This run uses the IHP SG13G2 PDK with a modified .lib file. The gates' delay, capacitance and power values were changed, so the results differ from those of the original IHP SG13G2. The other PDK files (.lef, .gds, wire RC) are unchanged.

**config.mk**
```make
export PLATFORM = ihp-sg13g2
export DESIGN_NAME = sample_scheduler
export DESIGN_NICKNAME = d
export VERILOG_FILES = /design/src/rtl/sample_scheduler.sv
export SDC_FILE = /design/constraint.sdc
export NUM_CORES = 1
export LEC_CHECK = 0
export BUFFER_PORTS_ARGS = -buffer_cell sg13g2_buf_2
export CAP_MARGIN = 10
export CORE_MARGIN = 30
export CORE_UTILIZATION = 53
export CTS_CLUSTER_SIZE = 7
export DETAILED_ROUTE_END_ITERATION = 10
export GPL_TIMING_DRIVEN = 1
export LIB_FILES = /design/modified/sg13g2_stdcell_typ_1p20V_25C.lib
export PLACE_DENSITY = 0.8
export SYNTH_ARGS = -nofsm -noshare
export SYNTH_HDL_FRONTEND = slang
export SYNTH_SLANG_ARGS = --single-unit
```
**constraint.sdc**
```tcl
create_clock -name clock_i -period 1.7 [get_ports clock_i]
set_clock_uncertainty 0.1 [all_clocks]
set_input_delay 0 -clock clock_i [delete_from_list [all_inputs] [get_ports clock_i]]
set_output_delay 0 -clock clock_i [all_outputs]
set_load 0.01 [all_outputs]
```
**src/rtl/sample_scheduler.sv**
```systemverilog
// Tick-driven round-robin conversion scheduler: one converter request per tick over the masked channels.
// Start follows the tick by one cycle, the sample strobe follows the converter reply by one cycle; no backpressure.
module sample_scheduler #(
  parameter int WORD_LENGTH        = 16,
  parameter int SYSTEM_FREQUENCY   = 100000000,
  parameter int SAMPLING_FREQUENCY = 1000000,
  parameter int NUM_CHANNELS       = 4,
  parameter int TIMEOUT_CYCLES     = 64,
  localparam int DIV  = SYSTEM_FREQUENCY / SAMPLING_FREQUENCY,
  localparam int CH_W = (NUM_CHANNELS > 1) ? $clog2(NUM_CHANNELS) : 1
) (
  input  logic                    clock_i,
  input  logic                    reset_n_i,
  input  logic                    enable_i,
  input  logic                    clear_i,
  input  logic [NUM_CHANNELS-1:0] channel_mask_i,
  output logic                    conv_start_o,
  output logic [CH_W-1:0]         conv_channel_o,
  input  logic                    conv_valid_i,
  input  logic [WORD_LENGTH-1:0]  conv_data_i,
  output logic                    tick_o,
  output logic                    sample_valid_o,
  output logic [WORD_LENGTH-1:0]  sample_data_o,
  output logic [CH_W-1:0]         sample_channel_o,
  output logic                    overrun_o,
  output logic                    timeout_o
);

  localparam int CNT_W = $clog2(DIV);
  localparam int TO_W  = (TIMEOUT_CYCLES > 1) ? $clog2(TIMEOUT_CYCLES) : 1;

  typedef enum logic [1:0] {IDLE, WAIT_TICK, START, WAIT_DATA} state_t;

  state_t                 state_q, state_d;
  logic [CNT_W-1:0]       presc_q, presc_d;
  logic [TO_W-1:0]        tmo_cnt_q, tmo_cnt_d;
  logic [CH_W-1:0]        last_ch_q, last_ch_d;
  logic [CH_W-1:0]        sel_q, sel_d;
  logic [CH_W-1:0]        smp_ch_q, smp_ch_d;
  logic [WORD_LENGTH-1:0] smp_dat_q, smp_dat_d;
  logic                   smp_vld_q, smp_vld_d;
  logic                   ovr_q, ovr_d;
  logic                   tmo_q, tmo_d;
  logic                   tick;
  logic                   ovr_set;
  logic                   tmo_set;
  logic [CH_W-1:0]        next_ch;
  logic [CH_W-1:0]        hi_ch;
  logic [CH_W-1:0]        lo_ch;
  logic                   hi_found;

  assign tick = enable_i && (state_q != IDLE) && (presc_q == CNT_W'(DIV - 1));

  // Lowest set bit above last_ch wins; otherwise wrap to the lowest set bit overall.
  always_comb begin
    hi_ch    = '0;
    lo_ch    = '0;
    hi_found = 1'b0;
    for (int c = NUM_CHANNELS - 1; c >= 0; c--) begin
      if (channel_mask_i[c]) begin
        lo_ch = CH_W'(c);
        if (c > int'(last_ch_q)) begin
          hi_ch    = CH_W'(c);
          hi_found = 1'b1;
        end
      end
    end
    next_ch = hi_found ? hi_ch : lo_ch;
  end

  always_comb begin
    state_d   = state_q;
    presc_d   = '0;
    tmo_cnt_d = tmo_cnt_q;
    last_ch_d = last_ch_q;
    sel_d     = sel_q;
    smp_ch_d  = smp_ch_q;
    smp_dat_d = smp_dat_q;
    smp_vld_d = 1'b0;
    ovr_set   = 1'b0;
    tmo_set   = 1'b0;

    if (enable_i && (state_q != IDLE)) begin
      presc_d = (presc_q == CNT_W'(DIV - 1)) ? '0 : presc_q + CNT_W'(1);
    end

    if (!enable_i) begin
      state_d   = IDLE;
      tmo_cnt_d = '0;
    end else begin
      case (state_q)
        IDLE: state_d = WAIT_TICK;
        WAIT_TICK: begin
          if (tick && (|channel_mask_i)) begin
            sel_d   = next_ch;
            state_d = START;
          end
        end
        START: begin
          ovr_set   = tick;
          tmo_cnt_d = '0;
          state_d   = WAIT_DATA;
        end
        WAIT_DATA: begin
          ovr_set = tick;
          if (conv_valid_i) begin
            smp_dat_d = conv_data_i;
            smp_ch_d  = sel_q;
            smp_vld_d = 1'b1;
            last_ch_d = sel_q;
            state_d   = WAIT_TICK;
          end else if (tmo_cnt_q == TO_W'(TIMEOUT_CYCLES - 1)) begin
            tmo_set   = 1'b1;
            last_ch_d = sel_q;
            state_d   = WAIT_TICK;
          end else begin
            tmo_cnt_d = tmo_cnt_q + TO_W'(1);
          end
        end
        default: state_d = IDLE;
      endcase
    end

    ovr_d = ovr_set | (ovr_q & ~clear_i);
    tmo_d = tmo_set | (tmo_q & ~clear_i);
  end

  always_ff @(posedge clock_i) begin
    if (!reset_n_i) begin
      state_q   <= IDLE;
      presc_q   <= '0;
      tmo_cnt_q <= '0;
      last_ch_q <= CH_W'(NUM_CHANNELS - 1);
      sel_q     <= '0;
      smp_ch_q  <= '0;
      smp_dat_q <= '0;
      smp_vld_q <= 1'b0;
      ovr_q     <= 1'b0;
      tmo_q     <= 1'b0;
    end else begin
      state_q   <= state_d;
      presc_q   <= presc_d;
      tmo_cnt_q <= tmo_cnt_d;
      last_ch_q <= last_ch_d;
      sel_q     <= sel_d;
      smp_ch_q  <= smp_ch_d;
      smp_dat_q <= smp_dat_d;
      smp_vld_q <= smp_vld_d;
      ovr_q     <= ovr_d;
      tmo_q     <= tmo_d;
    end
  end

  assign conv_start_o     = (state_q == START);
  assign conv_channel_o   = sel_q;
  assign tick_o           = tick;
  assign sample_valid_o   = smp_vld_q;
  assign sample_data_o    = smp_dat_q;
  assign sample_channel_o = smp_ch_q;
  assign overrun_o        = ovr_q;
  assign timeout_o        = tmo_q;

endmodule

```
**ihp-sg13g2_excerpts/config.mk**
```make
# Some lines of ihp-sg13g2/config.mk
# A value set with ?= is a default, which the design's own settings replace.
export DONT_USE_CELLS += \
sg13g2_lgcp_1 \
sg13g2_sighold \
sg13g2_slgcp_1 \
sg13g2_dfrbp_2
export CORE_MARGIN ?= 17.5
export PLACE_DENSITY ?= 0.65
export MIN_ROUTING_LAYER    ?= Metal2
export MAX_ROUTING_LAYER    ?= Metal5
```
**ihp-sg13g2_excerpts/tech.lef**
```lef
# Some lines of ihp-sg13g2/lef/sg13g2_tech.lef
LAYER Metal1
  TYPE ROUTING ;
  DIRECTION HORIZONTAL ;
  PITCH 0.42 ;
  WIDTH 0.16 ;
END Metal1
LAYER Metal2
  TYPE ROUTING ;
  DIRECTION VERTICAL ;
  PITCH 0.48 ;
  WIDTH 0.20 ;
END Metal2
LAYER Metal3
  TYPE ROUTING ;
  DIRECTION HORIZONTAL ;
  PITCH 0.42 ;
  WIDTH 0.20 ;
END Metal3
LAYER Metal4
  TYPE ROUTING ;
  DIRECTION VERTICAL ;
  PITCH 0.48 ;
  WIDTH 0.20 ;
END Metal4
LAYER Metal5
  TYPE ROUTING ;
  DIRECTION HORIZONTAL ;
  PITCH 0.42 ;
  WIDTH 0.20 ;
END Metal5
# Some lines of ihp-sg13g2/lef/sg13g2_stdcell.lef
SITE CoreSite
  CLASS CORE ;
  SIZE 0.48 BY 3.78 ;
END CoreSite
```
**ihp-sg13g2_excerpts/setRC.tcl**
```tcl
# Some lines of ihp-sg13g2/setRC.tcl
# kohm/um and pF/um, for estimates until the routed wires are extracted.
set_layer_rc -layer Metal2 -resistance 2.53519E-03 -capacitance 1.69121E-04
set_layer_rc -layer Metal3 -resistance 1.54329E-03 -capacitance 1.82832E-04
set_layer_rc -layer Metal4 -resistance 6.31424E-04 -capacitance 1.66454E-04
set_layer_rc -layer Metal5 -resistance 6.84051E-04 -capacitance 8.57431E-05
set_wire_rc -signal -resistance 2.07259E-03 -capacitance 1.73072E-04
set_wire_rc -clock -resistance 2.48603E-03 -capacitance 1.44812E-04
```
**ihp-sg13g2_excerpts/modified/cells.lib**
```liberty
/* modified .lib (not the original values) */
/* Excerpt of the modified library that the flow read. It holds, for a selection of cell families,
   the type with the most total area after synthesis of run 1. It also covers part of the worst
   setup path after layout of run 1. Delay tables are given for some arcs of that path, cut to the
   rows and columns near its slews and loads. Of an arc's conditions, only those that set its delay
   on the path are kept. Further tables are examples, with their first few index points only.
   Everything else is left out. */
/* /design/modified/sg13g2_stdcell_typ_1p20V_25C.lib (modified) */
library (sg13g2_stdcell_typ_1p20V_25C) {
  delay_model : table_lookup;
  capacitive_load_unit (1,pf);
  leakage_power_unit : "1pW";
  time_unit : "1ns";
  voltage_unit : "1V";
  nom_voltage : 1.2;
  power_lut_template (POWER_7x7ds1) {
    variable_1 : input_transition_time;
    variable_2 : total_output_net_capacitance;
  }
  lu_table_template (TIMING_DELAY_7x7ds1) {
    variable_1 : input_net_transition;
    variable_2 : total_output_net_capacitance;
  }
  power_lut_template (passive_POWER_7x1ds1) {
    variable_1 : input_transition_time;
  }
  cell (sg13g2_a21oi_1) {
    area : 9.072;
    cell_leakage_power : 96.1607;
    pin (Y) {
      direction : "output";
      function : "!((A1*A2)+B1)";
      timing () {
        related_pin : "B1";
        timing_sense : negative_unate;
        timing_type : combinational;
        when : "(A1 * !A2)";
        cell_rise (TIMING_DELAY_7x7ds1) {
          index_1 ("0.0966, 0.174");
          index_2 ("0.001, 0.0234");
          values ( \
            "0.100779, 0.300498", \
            "0.124169, 0.347879" \
          );
        }
      }
    }
    pin (A1) {
      direction : "input";
      capacitance : 0.00331531;
      rise_capacitance : 0.00328451;
      fall_capacitance : 0.00334611;
    }
    pin (A2) {
      direction : "input";
      capacitance : 0.00335444;
      rise_capacitance : 0.0034054;
      fall_capacitance : 0.00330348;
    }
    pin (B1) {
      direction : "input";
      capacitance : 0.00316612;
      rise_capacitance : 0.00324368;
      fall_capacitance : 0.00308857;
    }
  }
  cell (sg13g2_and2_1) {
    area : 9.072;
    cell_leakage_power : 90.8226;
    pin (X) {
      direction : "output";
      function : "(A*B)";
      timing () {
        related_pin : "A";
        timing_sense : positive_unate;
        timing_type : combinational;
        cell_rise (TIMING_DELAY_7x7ds1) {
          index_1 ("0.0186, 0.0966, 0.174");
          index_2 ("0.001, 0.0234, 0.039");
          values ( \
            "0.0914905, 0.186413, 0.246723", \
            "0.135912, 0.232178, 0.292383", \
            "0.165063, 0.262469, 0.322986" \
          );
        }
      }
      internal_power () {
        related_pin : "B";
        rise_power (POWER_7x7ds1) {
          index_1 ("0.0186, 0.0966, 0.174");
          index_2 ("0.001, 0.0234, 0.039");
          values ( \
            "0.00651595, 0.00685155, 0.00685351", \
            "0.00631038, 0.0066108, 0.00669113", \
            "0.00627293, 0.00652335, 0.00655234" \
          );
        }
      }
    }
    pin (A) {
      direction : "input";
      capacitance : 0.00239001;
      rise_capacitance : 0.00239171;
      fall_capacitance : 0.0023883;
    }
    pin (B) {
      direction : "input";
      capacitance : 0.00238395;
      rise_capacitance : 0.00243413;
      fall_capacitance : 0.00233378;
    }
  }
  cell (sg13g2_buf_1) {
    area : 7.2576;
    cell_leakage_power : 87.1504;
    pin (X) {
      direction : "output";
      function : "A";
    }
    pin (A) {
      direction : "input";
      capacitance : 0.00233129;
      rise_capacitance : 0.00236151;
      fall_capacitance : 0.00230107;
    }
  }
  cell (sg13g2_buf_2) {
    area : 9.072;
    pin (X) {
      direction : "output";
      function : "A";
      timing () {
        related_pin : "A";
        timing_sense : positive_unate;
        timing_type : combinational;
        cell_fall (TIMING_DELAY_7x7ds1) {
          index_1 ("0.0186, 0.0966");
          index_2 ("0.001, 0.0468");
          values ( \
            "0.0738677, 0.148307", \
            "0.117768, 0.19378" \
          );
        }
      }
    }
    pin (A) {
      direction : "input";
      capacitance : 0.00269784;
      rise_capacitance : 0.00274289;
      fall_capacitance : 0.00265279;
    }
  }
  cell (sg13g2_dfrbpq_1) {
    area : 48.9888;
    cell_leakage_power : 413.518;
    pin (Q) {
      direction : "output";
      function : "IQ";
      timing () {
        related_pin : "CLK";
        timing_sense : non_unate;
        timing_type : rising_edge;
        cell_rise (TIMING_DELAY_7x7ds1) {
          index_1 ("0.0186, 0.0966");
          index_2 ("0.001, 0.0234, 0.039");
          values ( \
            "0.12036, 0.170598, 0.203951", \
            "0.14929, 0.199971, 0.233413" \
          );
        }
      }
    }
    pin (CLK) {
      direction : "input";
      capacitance : 0.00304665;
      rise_capacitance : 0.00326629;
      fall_capacitance : 0.0027904;
      internal_power () {
        rise_power (passive_POWER_7x1ds1) {
          index_1 ("0.0186, 0.0966, 0.174");
          values ( \
            "0.00684902, 0.00660951, 0.00662588" \
          );
        }
      }
    }
    pin (D) {
      direction : "input";
      capacitance : 0.00156158;
      rise_capacitance : 0.00155048;
      fall_capacitance : 0.00157269;
    }
    pin (RESET_B) {
      direction : "input";
      capacitance : 0.00559533;
      rise_capacitance : 0.00560625;
      fall_capacitance : 0.00558622;
    }
    ff (IQ,IQN) {
      clear : "RESET_B'";
      clocked_on : "CLK";
      next_state : "D";
    }
  }
  cell (sg13g2_dlygate4sd3_1) {
    area : 16.3296;
    pin (X) {
      direction : "output";
      function : "A";
      timing () {
        related_pin : "A";
        timing_sense : positive_unate;
        timing_type : combinational;
        cell_fall (TIMING_DELAY_7x7ds1) {
          index_1 ("0.0186, 0.0966");
          index_2 ("0.001, 0.0234");
          values ( \
            "0.434305, 0.528833", \
            "0.486511, 0.581009" \
          );
        }
      }
    }
    pin (A) {
      direction : "input";
      capacitance : 0.0015468;
      rise_capacitance : 0.00152765;
      fall_capacitance : 0.00156596;
    }
  }
  cell (sg13g2_inv_1) {
    area : 5.4432;
    cell_leakage_power : 68.0435;
    pin (Y) {
      direction : "output";
      function : "!(A)";
      timing () {
        related_pin : "A";
        timing_sense : negative_unate;
        timing_type : combinational;
        cell_rise (TIMING_DELAY_7x7ds1) {
          index_1 ("0.0186, 0.0966, 0.174");
          index_2 ("0.001, 0.0234");
          values ( \
            "0.0277623, 0.114611", \
            "0.0537751, 0.171962", \
            "0.0667701, 0.217391" \
          );
        }
      }
    }
    pin (A) {
      direction : "input";
      capacitance : 0.00298215;
      rise_capacitance : 0.00303597;
      fall_capacitance : 0.00292834;
    }
  }
  cell (sg13g2_mux2_1) {
    area : 18.144;
    cell_leakage_power : 268.51;
    pin (X) {
      direction : "output";
      function : "(!S*A0)+(S*A1)";
      timing () {
        related_pin : "A0";
        timing_sense : positive_unate;
        timing_type : combinational;
        cell_rise (TIMING_DELAY_7x7ds1) {
          index_1 ("0.0186, 0.0966");
          index_2 ("0.001, 0.0234, 0.039");
          values ( \
            "0.0855388, 0.162, 0.210062", \
            "0.12399, 0.200812, 0.248977" \
          );
        }
      }
      internal_power () {
        related_pin : "S";
        rise_power (POWER_7x7ds1) {
          index_1 ("0.0186, 0.0966");
          index_2 ("0.001, 0.0234, 0.039");
          values ( \
            "0.00662604, 0.00690388, 0.00692396", \
            "0.00655936, 0.00682311, 0.00686574" \
          );
        }
      }
    }
    pin (A0) {
      direction : "input";
      capacitance : 0.00291958;
      rise_capacitance : 0.00296416;
      fall_capacitance : 0.00287498;
    }
    pin (A1) {
      direction : "input";
      capacitance : 0.00302884;
      rise_capacitance : 0.00307325;
      fall_capacitance : 0.00298444;
    }
    pin (S) {
      direction : "input";
      capacitance : 0.00530283;
      rise_capacitance : 0.00535142;
      fall_capacitance : 0.00525423;
    }
  }
  cell (sg13g2_nand2_1) {
    area : 7.2576;
    cell_leakage_power : 71.4961;
    pin (Y) {
      direction : "output";
      function : "!(A*B)";
    }
    pin (A) {
      direction : "input";
      capacitance : 0.00360741;
      rise_capacitance : 0.00365955;
      fall_capacitance : 0.00355528;
    }
    pin (B) {
      direction : "input";
      capacitance : 0.00372265;
      rise_capacitance : 0.00387004;
      fall_capacitance : 0.00357525;
    }
  }
  cell (sg13g2_nand3b_1) {
    area : 12.7008;
    pin (Y) {
      direction : "output";
      function : "!(!A_N*B*C)";
      timing () {
        related_pin : "A_N";
        timing_sense : positive_unate;
        timing_type : combinational;
        cell_fall (TIMING_DELAY_7x7ds1) {
          index_1 ("0.0186, 0.0966");
          index_2 ("0.001, 0.0234");
          values ( \
            "0.1028, 0.288977", \
            "0.145407, 0.33161" \
          );
        }
      }
    }
    pin (A_N) {
      direction : "input";
      capacitance : 0.0027782;
      rise_capacitance : 0.00281565;
      fall_capacitance : 0.00274074;
    }
    pin (B) {
      direction : "input";
      capacitance : 0.00371636;
      rise_capacitance : 0.00384849;
      fall_capacitance : 0.00358422;
    }
    pin (C) {
      direction : "input";
      capacitance : 0.0037373;
      rise_capacitance : 0.00388894;
      fall_capacitance : 0.00358566;
    }
  }
  cell (sg13g2_nor2_1) {
    area : 7.2576;
    cell_leakage_power : 112.776;
    pin (Y) {
      direction : "output";
      function : "!(A+B)";
    }
    pin (A) {
      direction : "input";
      capacitance : 0.00282783;
      rise_capacitance : 0.00280133;
      fall_capacitance : 0.00285434;
    }
    pin (B) {
      direction : "input";
      capacitance : 0.00271473;
      rise_capacitance : 0.00278328;
      fall_capacitance : 0.00264617;
    }
  }
  cell (sg13g2_nor3_1) {
    area : 9.072;
    pin (Y) {
      direction : "output";
      function : "!(A+B+C)";
      timing () {
        related_pin : "B";
        timing_sense : negative_unate;
        timing_type : combinational;
        cell_fall (TIMING_DELAY_7x7ds1) {
          index_1 ("0.174, 0.3294, 0.6408");
          index_2 ("0.001, 0.0234");
          values ( \
            "0.0892325, 0.198381", \
            "0.115594, 0.264824", \
            "0.15005, 0.3616" \
          );
        }
      }
    }
    pin (A) {
      direction : "input";
      capacitance : 0.00280021;
      rise_capacitance : 0.00276222;
      fall_capacitance : 0.00283819;
    }
    pin (B) {
      direction : "input";
      capacitance : 0.0028107;
      rise_capacitance : 0.00280176;
      fall_capacitance : 0.00281965;
    }
    pin (C) {
      direction : "input";
      capacitance : 0.00269585;
      rise_capacitance : 0.00276785;
      fall_capacitance : 0.00262385;
    }
  }
  cell (sg13g2_o21ai_1) {
    area : 9.072;
    cell_leakage_power : 141.837;
    pin (Y) {
      direction : "output";
      function : "!((A1+A2)*B1)";
      timing () {
        related_pin : "A1";
        timing_sense : negative_unate;
        timing_type : combinational;
        cell_rise (TIMING_DELAY_7x7ds1) {
          index_1 ("0.0186, 0.0966, 0.174");
          index_2 ("0.001, 0.0234, 0.039");
          values ( \
            "0.0588205, 0.196792, 0.291266", \
            "0.0839065, 0.225308, 0.320031", \
            "0.100218, 0.249713, 0.344783" \
          );
        }
      }
    }
    pin (A1) {
      direction : "input";
      capacitance : 0.00404586;
      rise_capacitance : 0.00415702;
      fall_capacitance : 0.0039347;
    }
    pin (A2) {
      direction : "input";
      capacitance : 0.00400872;
      rise_capacitance : 0.00423305;
      fall_capacitance : 0.00378439;
    }
    pin (B1) {
      direction : "input";
      capacitance : 0.00385156;
      rise_capacitance : 0.00395954;
      fall_capacitance : 0.00374357;
    }
  }
  cell (sg13g2_or2_1) {
    area : 9.072;
    cell_leakage_power : 104.554;
    pin (X) {
      direction : "output";
      function : "(A+B)";
      timing () {
        related_pin : "A";
        timing_sense : positive_unate;
        timing_type : combinational;
        cell_rise (TIMING_DELAY_7x7ds1) {
          index_1 ("0.0186, 0.0966, 0.174");
          index_2 ("0.001, 0.0234");
          values ( \
            "0.045657, 0.0990962", \
            "0.0757596, 0.129623", \
            "0.0951726, 0.14974" \
          );
        }
      }
    }
    pin (A) {
      direction : "input";
      capacitance : 0.00261688;
      rise_capacitance : 0.00260686;
      fall_capacitance : 0.00262688;
    }
    pin (B) {
      direction : "input";
      capacitance : 0.00243495;
      rise_capacitance : 0.0024899;
      fall_capacitance : 0.00237999;
    }
  }
  cell (sg13g2_tiehi) {
    area : 7.2576;
    cell_leakage_power : 51.0982;
    pin (L_HI) {
      direction : "output";
      function : "1";
    }
  }
  cell (sg13g2_xor2_1) {
    area : 14.5152;
    cell_leakage_power : 181.121;
    pin (X) {
      direction : "output";
      function : "(A^B)";
      timing () {
        related_pin : "A";
        timing_sense : non_unate;
        timing_type : combinational;
        cell_rise (TIMING_DELAY_7x7ds1) {
          index_1 ("0.0186, 0.0966");
          index_2 ("0.001, 0.0234, 0.039");
          values ( \
            "0.0616625, 0.2002, 0.295085", \
            "0.0917066, 0.234955, 0.330148" \
          );
        }
      }
    }
    pin (A) {
      direction : "input";
      capacitance : 0.00735395;
      rise_capacitance : 0.00744147;
      fall_capacitance : 0.00726641;
    }
    pin (B) {
      direction : "input";
      capacitance : 0.00657358;
      rise_capacitance : 0.00667747;
      fall_capacitance : 0.0064697;
    }
  }
}
```
# results with the modified .lib
# Cells and area after synthesis of run 1, for the excerpt's cell types
# synth_cell_usage
lib_cell	count	area_um2
dfrbpq_1	40	1959.6
mux2_1	20	362.9
and2_1	21	190.5
nor2_1	23	166.9
xor2_1	6	87.1
a21oi_1	7	63.5
nand2_1	8	58.1
o21ai_1	6	54.4
inv_1	9	49.0
nor3_1	3	27.2
or2_1	3	27.2
nand3b_1	2	25.4
buf_1	3	21.8
buf_2	2	18.1
tiehi	1	7.3
types not in the excerpt (10)	23	273.9
all cells	177	3392.8

# Slew, load and delay along the final worst setup path of run 1
# Extracted parasitics: loads include the wires, and delays are computed at the effective capacitance, not at the whole load.
# layout_path_start
kind	input to register
input_arrival_ns	0.0000
# layout_arcs
lib_cell	arc	edges	input_wire_delay_ns	input_transition_ns	output_load_pF	arc_delay_ns
dlygate4sd3_1	A to X	fall to fall	0.0000	0.0001	0.0050	0.4387
buf_2	A to X	fall to fall	0.0001	0.0512	0.0262	0.1333
nand3b_1	A_N to Y	fall to fall	0.0001	0.0632	0.0077	0.1825
a21oi_1	B1 to Y	fall to rise	0.0001	0.1229	0.0181	0.2672
nor3_1	B to Y	rise to fall	0.0001	0.2577	0.0052	0.1278
dlygate4sd3_1	A to X	fall to fall	0.0001	0.0868	0.0049	0.4964
# layout_path_end
arrival_ns	1.6463
t_required_ns	1.7889
path_slack_ns	0.1426

# results with the modified .lib
==> results.sh, run 1 <==
export IMPL_status="finished clean"
export IMPL_synthDistinctLibCells=25
export IMPL_cp_cell_sequence="dlygate4sd3_1 > buf_2 > nand3b_1 > a21oi_1 > nor3_1 > dlygate4sd3_1"
export IMPL_syn_area_per_cell_sq_um=19.2
export IMPL_ir_drop_uv=2770
export IMPL_vias=1506
export IMPL_hpwl_um=5280
export IMPL_diodes=0
export IMPL_startpoint_type="input port"
export IMPL_io_buffers=49
export IMPL_wl_per_cell_um=23.3
export IMPL_gp_congestion=0.501
export IMPL_netlist_area_sq_mm=0.00339
export IMPL_cp_end_kind="flop"
export IMPL_drt_total_wl_um=7000
export IMPL_antenna_found_initial=0
export IMPL_min_period_over_period_pct=91.6
export IMPL_cts_setup_buffers=0
export IMPL_routed_top_layer="Metal4"
export IMPL_syn_inst=177
export IMPL_crit_type="in2reg"
export IMPL_relSlewSlack_pct=87.8
export IMPL_path_max_fanout=6
export IMPL_grt_max_degree=9
export IMPL_n_fill_cell=292
export IMPL_layout_common_cells="buf_2 (49), dfrbpq_1 (40), tiehi (40)"
export IMPL_finalSetupTns_ps=0
export IMPL_drv_fanout=0
export IMPL_cap_viol_max_count=0
export IMPL_synth_comb_area_leader="simple AND/OR/NAND/NOR gates"
export IMPL_yosysWarnings=1
export IMPL_post_cts_resized=0
export IMPL_layout_nets=327
export IMPL_cpMostUsedCell="dlygate4sd3_1"
export IMPL_cellLeakagePower_nw=115
export IMPL_dr_wl_metal4_um=46
export IMPL_crit_slowest_cell="dlygate4sd3_1"
export IMPL_core_area_sq_mm=0.00633
export IMPL_ant_nets=0
export IMPL_period_minus_slack_ps=1560
export IMPL_grt_pass1_vias=1575
export IMPL_grt_usage_pct=5.03
export IMPL_num_rows=21
export IMPL_synth_compound_area_share_pct=4.44
export IMPL_seq_area_frac_synth_pct=57.8
export IMPL_drive_gt1_share_pct=20.0
export IMPL_firstDrtPassIters=4
export IMPL_crit_path_end="tmo_cnt_q[0]$_SDFFE_PN0P_"
export IMPL_cts_tree="done"
export IMPL_setup_violations=0
export IMPL_gr_total_overflow=0
export IMPL_place_ws_ps=266
export IMPL_ios=50
export IMPL_fin_cells=300
export IMPL_h_tree_depth=3
export IMPL_die_x_um=140
export IMPL_viasPerCell=5.02
export IMPL_holdCritPathClass="in2reg"
export IMPL_wl_metal2_um=4250
export IMPL_drt_iter0_markers=98
export IMPL_r2r_slack_ps=200
export IMPL_start_util_pct=53.6
export IMPL_place_inst=266
export IMPL_dr_wl_metal3_um=2710
export IMPL_fin_hold_ws_ps=40.9
export IMPL_crit_required_ps=1790
export IMPL_p_per_area_mw_per_mm2=258
export IMPL_clk_pin_slew_ps=50
export IMPL_worstMarginPinSlew_ps=305
export IMPL_synthMuxAreaShare_pct=11.3
export IMPL_critPathMaxStageDelay_ps=500
export IMPL_ff2ff_path_depth=4
export IMPL_layout_commonest_cell="buf_2"
export IMPL_fin_ws_ps=143
export IMPL_timing_rr_start="tmo_cnt_q[2]$_SDFFE_PN0P_"
export IMPL_cts_sinks=40
export IMPL_rsz0062_at_grt="false"
export IMPL_whs_path_depth=5
export IMPL_drc_errors=0
export IMPL_syn2layout_area_growth_pct=37.4
export IMPL_clk_path_buf_depth=2
export IMPL_slew_viol_final=0
export IMPL_die_area_sq_mm=0.0196
export IMPL_critPathArrivalTime_ps=1650
export IMPL_clock_latency_ps=280
export IMPL_cts_root_buf="buf_4"
export IMPL_synthSimpleGateAreaFrac_pct=19.8
export IMPL_ys_seq_elements=40
export IMPL_r2r_end="tmo_cnt_q[0]$_SDFFE_PN0P_"
export IMPL_die_y_um=140
export IMPL_grt_first_pass_wirelength_um=10700
export IMPL_cts_buffers_inserted=9
export IMPL_tap_cells=0
export IMPL_synth_xor_area_share_pct=3.85
export IMPL_setup_worst_path_start="conv_valid_i"
export IMPL_fmax_mhz=642
export IMPL_hold_viol_final=0
[flip-flops by register name, summed over array words and instances (netlist names), 2 cells and up]
register          count
tmo_cnt_q             6
conv_channel_o        2
last_ch_q             2
sample_data_o        16
state_q               2
sample_channel_o      2
presc_q               7
[power breakdown]
| group | internal, mW | switching, mW | total [mW] |
|---|---|---|---|
| Combinational | 0.0364 | 0.0363 | 0.0728 |
| Clock | 0.141 | 0.205 | 0.346 |
| Sequential | 0.782 | 0.00156 | 0.784 |
| Total | 0.960 | 0.243 | 1.20 |
[metal layers]
layer | vias to the layer above | track usage, %
Metal5 | - | 0
Metal4 | 0 | 0
Metal3 | 12 | 6.72
Metal2 | 667 | 14.3
Metal1 | 827 | -
[cells by family (layout without fill, tap and decap cells)]
family                 Yosys count  count (layout)
AO/OA/AOI/OAI                   16              16
buffers and inverters           14              98
flip-flops                      40              40
other                            1              40
XOR/XNOR                         9               9
multiplexers                    21              21
AND/OR/NAND/NOR                 76              76
[metrics by stage]
stage	cell area, sq um	util, %	power, mW
floorplan	3680	-	0.817
global placement	4120	65.2	0.838
detailed placement	4120	65.2	0.840
CTS	4660	73.7	1.21
global route	4660	73.7	1.25
finish	4660	73.7	1.20
[worst min path at each step]
stage,startpoint,to
after floorplan,enable_i,tick_o
after global placement,sample_valid_o$_SDFF_PN0_,sample_valid_o
after detailed placement,sample_valid_o$_SDFF_PN0_,sample_valid_o
after CTS,channel_mask_i[1],conv_channel_o[1]$_SDFFE_PN0P_
after global routing,channel_mask_i[1],conv_channel_o[1]$_SDFFE_PN0P_
final,channel_mask_i[1],conv_channel_o[1]$_SDFFE_PN0P_
[synth_stat cells]
library cell | instances | share of area [%]
nand3b_1 | 2 | 0.75
nand4_1 | 2 | 0.64
mux2_1 | 20 | 11
or2_1 | 3 | 0.80
xor2_1 | 6 | 2.6
nor2_1 | 23 | 4.9
inv_1 | 9 | 1.4
nand3_1 | 3 | 0.80
o21ai_1 | 6 | 1.6
and3_1 | 3 | 1.1
tiehi | 1 | 0.21
or4_1 | 1 | 0.43
xnor2_1 | 3 | 1.3
nor4_2 | 1 | 0.64
a21oi_1 | 7 | 1.9
dfrbpq_1 | 40 | 58
nand2b_1 | 2 | 0.53
and2_1 | 21 | 5.6
nor2b_1 | 4 | 1.1
nor3_1 | 3 | 0.80
buf_1 | 3 | 0.64
a22oi_1 | 3 | 0.96
nand2_1 | 8 | 1.7
mux2_2 | 1 | 0.59
buf_2 | 2 | 0.53
[critical path: cells and delay by family]
kind / cells / cell delay (ps)
simple gates: 2 / 310
buf+inv: 3 / 1070
compound gates: 1 / 270
[cell type report]
cell class | instances | area [sq um] | share of cell area (%)
inverter | 9 | 49.0 | 1.05
tie | 40 | 290 | 6.23
multi-input combinational | 122 | 1340 | 28.7
sequential | 40 | 1960 | 42.0
timing repair buffer | 80 | 896 | 19.2
clock buffer | 9 | 131 | 2.80
[what timing repair did]
| item | in CTS | in global routing |
|---|---|---|
| endpoints found under the setup margin | 0 | 0 |
| hold endpoints to repair | 27 | 0 |
| hold buffers | 25 | 0 |
Power figures use the tool's default switching activity.
==> run 2: changes to the inputs <==
Settings changed: REMOVE_ABC_BUFFERS set to 1.
# results with the modified .lib
==> run 2 against run 1 <==
  * Utilization is 0.92 points lower
  * Sequential power hardly changed
  * Worst setup slack better by 44 ps
  * Flip-flop and latch count stayed put
  * Sequential share of layout area is 0.53 points higher
  * Total power is 0.17% lower
  * Critical endpoint is now sample_data_o[2]$_SDFFE_PN0P_
  * Largest cell class unchanged
  * Largest power group unchanged
==> results.sh, run 2 (same netlist as run 1, synthesis figures left out) <==
export IMPL_syn2layout_area_growth_pct=35.7
export IMPL_startpoint_type="input port"
export IMPL_relSlewSlack_pct=89.0
export IMPL_cellLeakagePower_nw=122
export IMPL_r2r_end="sample_data_o[2]$_SDFFE_PN0P_"
export IMPL_critPathArrivalTime_ps=1590
export IMPL_firstDrtPassIters=4
export IMPL_viasPerCell=5.03
export IMPL_num_rows=21
export IMPL_drv_fanout=0
export IMPL_utilization_pct=72.8
export IMPL_vias=1484
export IMPL_clk_pin_slew_ps=50
export IMPL_worstHoldEndpoint="conv_channel_o[1]$_SDFFE_PN0P_"
export IMPL_worstHoldStart="channel_mask_i[3]"
export IMPL_finalSetupTns_ps=0
export IMPL_ff2ff_path_depth=5
export IMPL_cp_end_kind="flop"
export IMPL_critPathMaxStageDelay_ps=420
export IMPL_io_buffers=49
export IMPL_p_per_area_mw_per_mm2=261
export IMPL_layout_nets=322
export IMPL_n_fill_cell=268
export IMPL_cts_buffers_inserted=9
export IMPL_largest_reg_flops=16
export IMPL_die_y_um=140
export IMPL_holdCritPathClass="in2reg"
export IMPL_crit_slowest_cell="dlygate4sd3_1"
export IMPL_clk_path_buf_depth=2
export IMPL_register_area_sq_mm=0.00196
export IMPL_drive_gt1_share_pct=21.0
export IMPL_ant_nets=0
export IMPL_setup_violations=0
export IMPL_h_tree_depth=3
export IMPL_slew_viol_final=0
export IMPL_critical_path_top_delay_family="buffers and inverters"
export IMPL_core_area_sq_mm=0.00633
export IMPL_grt_first_pass_wirelength_um=10500
export IMPL_cts_tree="done"
export IMPL_r2r_slack_ps=230
export IMPL_die_area_sq_mm=0.0196
export IMPL_worstMarginPinSlew_ps=277
export IMPL_start_util_pct=53.6
export IMPL_cts_sinks=40
export IMPL_drt_iter0_markers=61
export IMPL_gr_total_overflow=0
export IMPL_rsz0062_at_grt="false"
export IMPL_layout_commonest_cell="buf_2"
export IMPL_cts_root_buf="buf_4"
export IMPL_tap_cells=0
export IMPL_die_x_um=140
export IMPL_grt_max_degree=9
export IMPL_ir_drop_uv=1650
export IMPL_drc_errors=0
export IMPL_grt_pass1_vias=1494
export IMPL_layout_common_cells="buf_2 (49), dfrbpq_1 (40), tiehi (40)"
export IMPL_path_max_fanout=8
export IMPL_ios=50
export IMPL_crit_type="in2reg"
export IMPL_post_cts_resized=0
export IMPL_hpwl_um=5120
export IMPL_grt_usage_pct=5.03
export IMPL_period_minus_slack_ps=1510
export IMPL_path_buf_inv=3
export IMPL_status="finished clean"
export IMPL_cp_cell_sequence="dlygate4sd3_1 > buf_2 > and3_1 > nand2_1 > buf_4 > mux2_1 > and2_1"
export IMPL_antenna_found_initial=0
export IMPL_clock_latency_ps=270
export IMPL_hold_viol_final=0
export IMPL_crit_required_ps=1780
export IMPL_drt_total_wl_um=6940
export IMPL_whs_path_depth=5
export IMPL_multi_input_area_sq_mm=0.00134
export IMPL_gp_congestion=0.524
export IMPL_cts_setup_buffers=0
export IMPL_fmax_mhz=661
export IMPL_wl_per_cell_um=23.5
export IMPL_diodes=0
export IMPL_min_period_over_period_pct=89.0
export IMPL_cap_viol_max_count=0
export IMPL_timing_rr_start="state_q[1]$_SDFFE_PN0P_"
[run 2: changes by cell type in the layout (fill, tap and decap cells not counted), sizes merged]
cell         previous run  this run
buf                    64        63
dlygate4sd3            25        21
[run 2: worst max path at each step]
stage / from / to / slack (ps) / depth (start not counted)
after floorplan: state_q[1]$_SDFFE_PN0P_ / sample_channel_o[0]$_SDFFE_PN0P_ / 110 / 4
after global placement: state_q[1]$_SDFFE_PN0P_ / sample_data_o[0]$_SDFFE_PN0P_ / 300 / 5
after detailed placement: state_q[1]$_SDFFE_PN0P_ / sample_data_o[15]$_SDFFE_PN0P_ / 290 / 5
after CTS: enable_i / sample_data_o[15]$_SDFFE_PN0P_ / 220 / 7
after global routing: enable_i / sample_data_o[2]$_SDFFE_PN0P_ / 140 / 7
final: enable_i / sample_data_o[2]$_SDFFE_PN0P_ / 190 / 7
[run 2: repair_timing]
item                                   4_1_cts  5_1_grt
endpoints found under the hold margin       24        0
hold buffers                                21        0
setup endpoints to repair                    0        0
[run 2: area by class of cell]
| type | instances | share of cell area, % |
|---|---|---|
| tie | 40 | 6.30 |
| multi-input combinational | 122 | 29.0 |
| clock buffer | 9 | 2.84 |
| sequential | 40 | 42.6 |
| inverter | 9 | 1.06 |
| timing repair buffer | 75 | 18.2 |
[run 2: worst min-delay path, stage by stage]
cell     delay [ps]
buf_2            90
or2_1           100
o21ai_1          40
mux2_2          110
nor2_1           40
[run 2: metrics by stage]
stage	hold slack [ps]	instances	power, mW	instance area, sq um	setup WS [ps]
after global placement	118	265	0.839	4130	299
after global routing	15.7	295	1.25	4600	139
final	21.5	295	1.20	4600	186
after floorplan	-46.5	211	0.814	3640	108
after detailed placement	124	265	0.840	4130	288
after CTS	2.78	295	1.21	4600	225
[run 2: power breakdown]
part / total, mW / internal [mW] / switching, mW
logic: 0.0703 / 0.0337 / 0.0366
clock network: 0.347 / 0.141 / 0.205
registers: 0.784 / 0.782 / 0.00157
total: 1.20 / 0.957 / 0.243
[run 2: metal layers]
layer   global-route usage [%]  vias up  wire (um)
Metal2                    14.4      647       4130
Metal5                       0        -          0
Metal1                       -      815          -
Metal4                  0.0698        0        191
Metal3                    6.61       22       2620
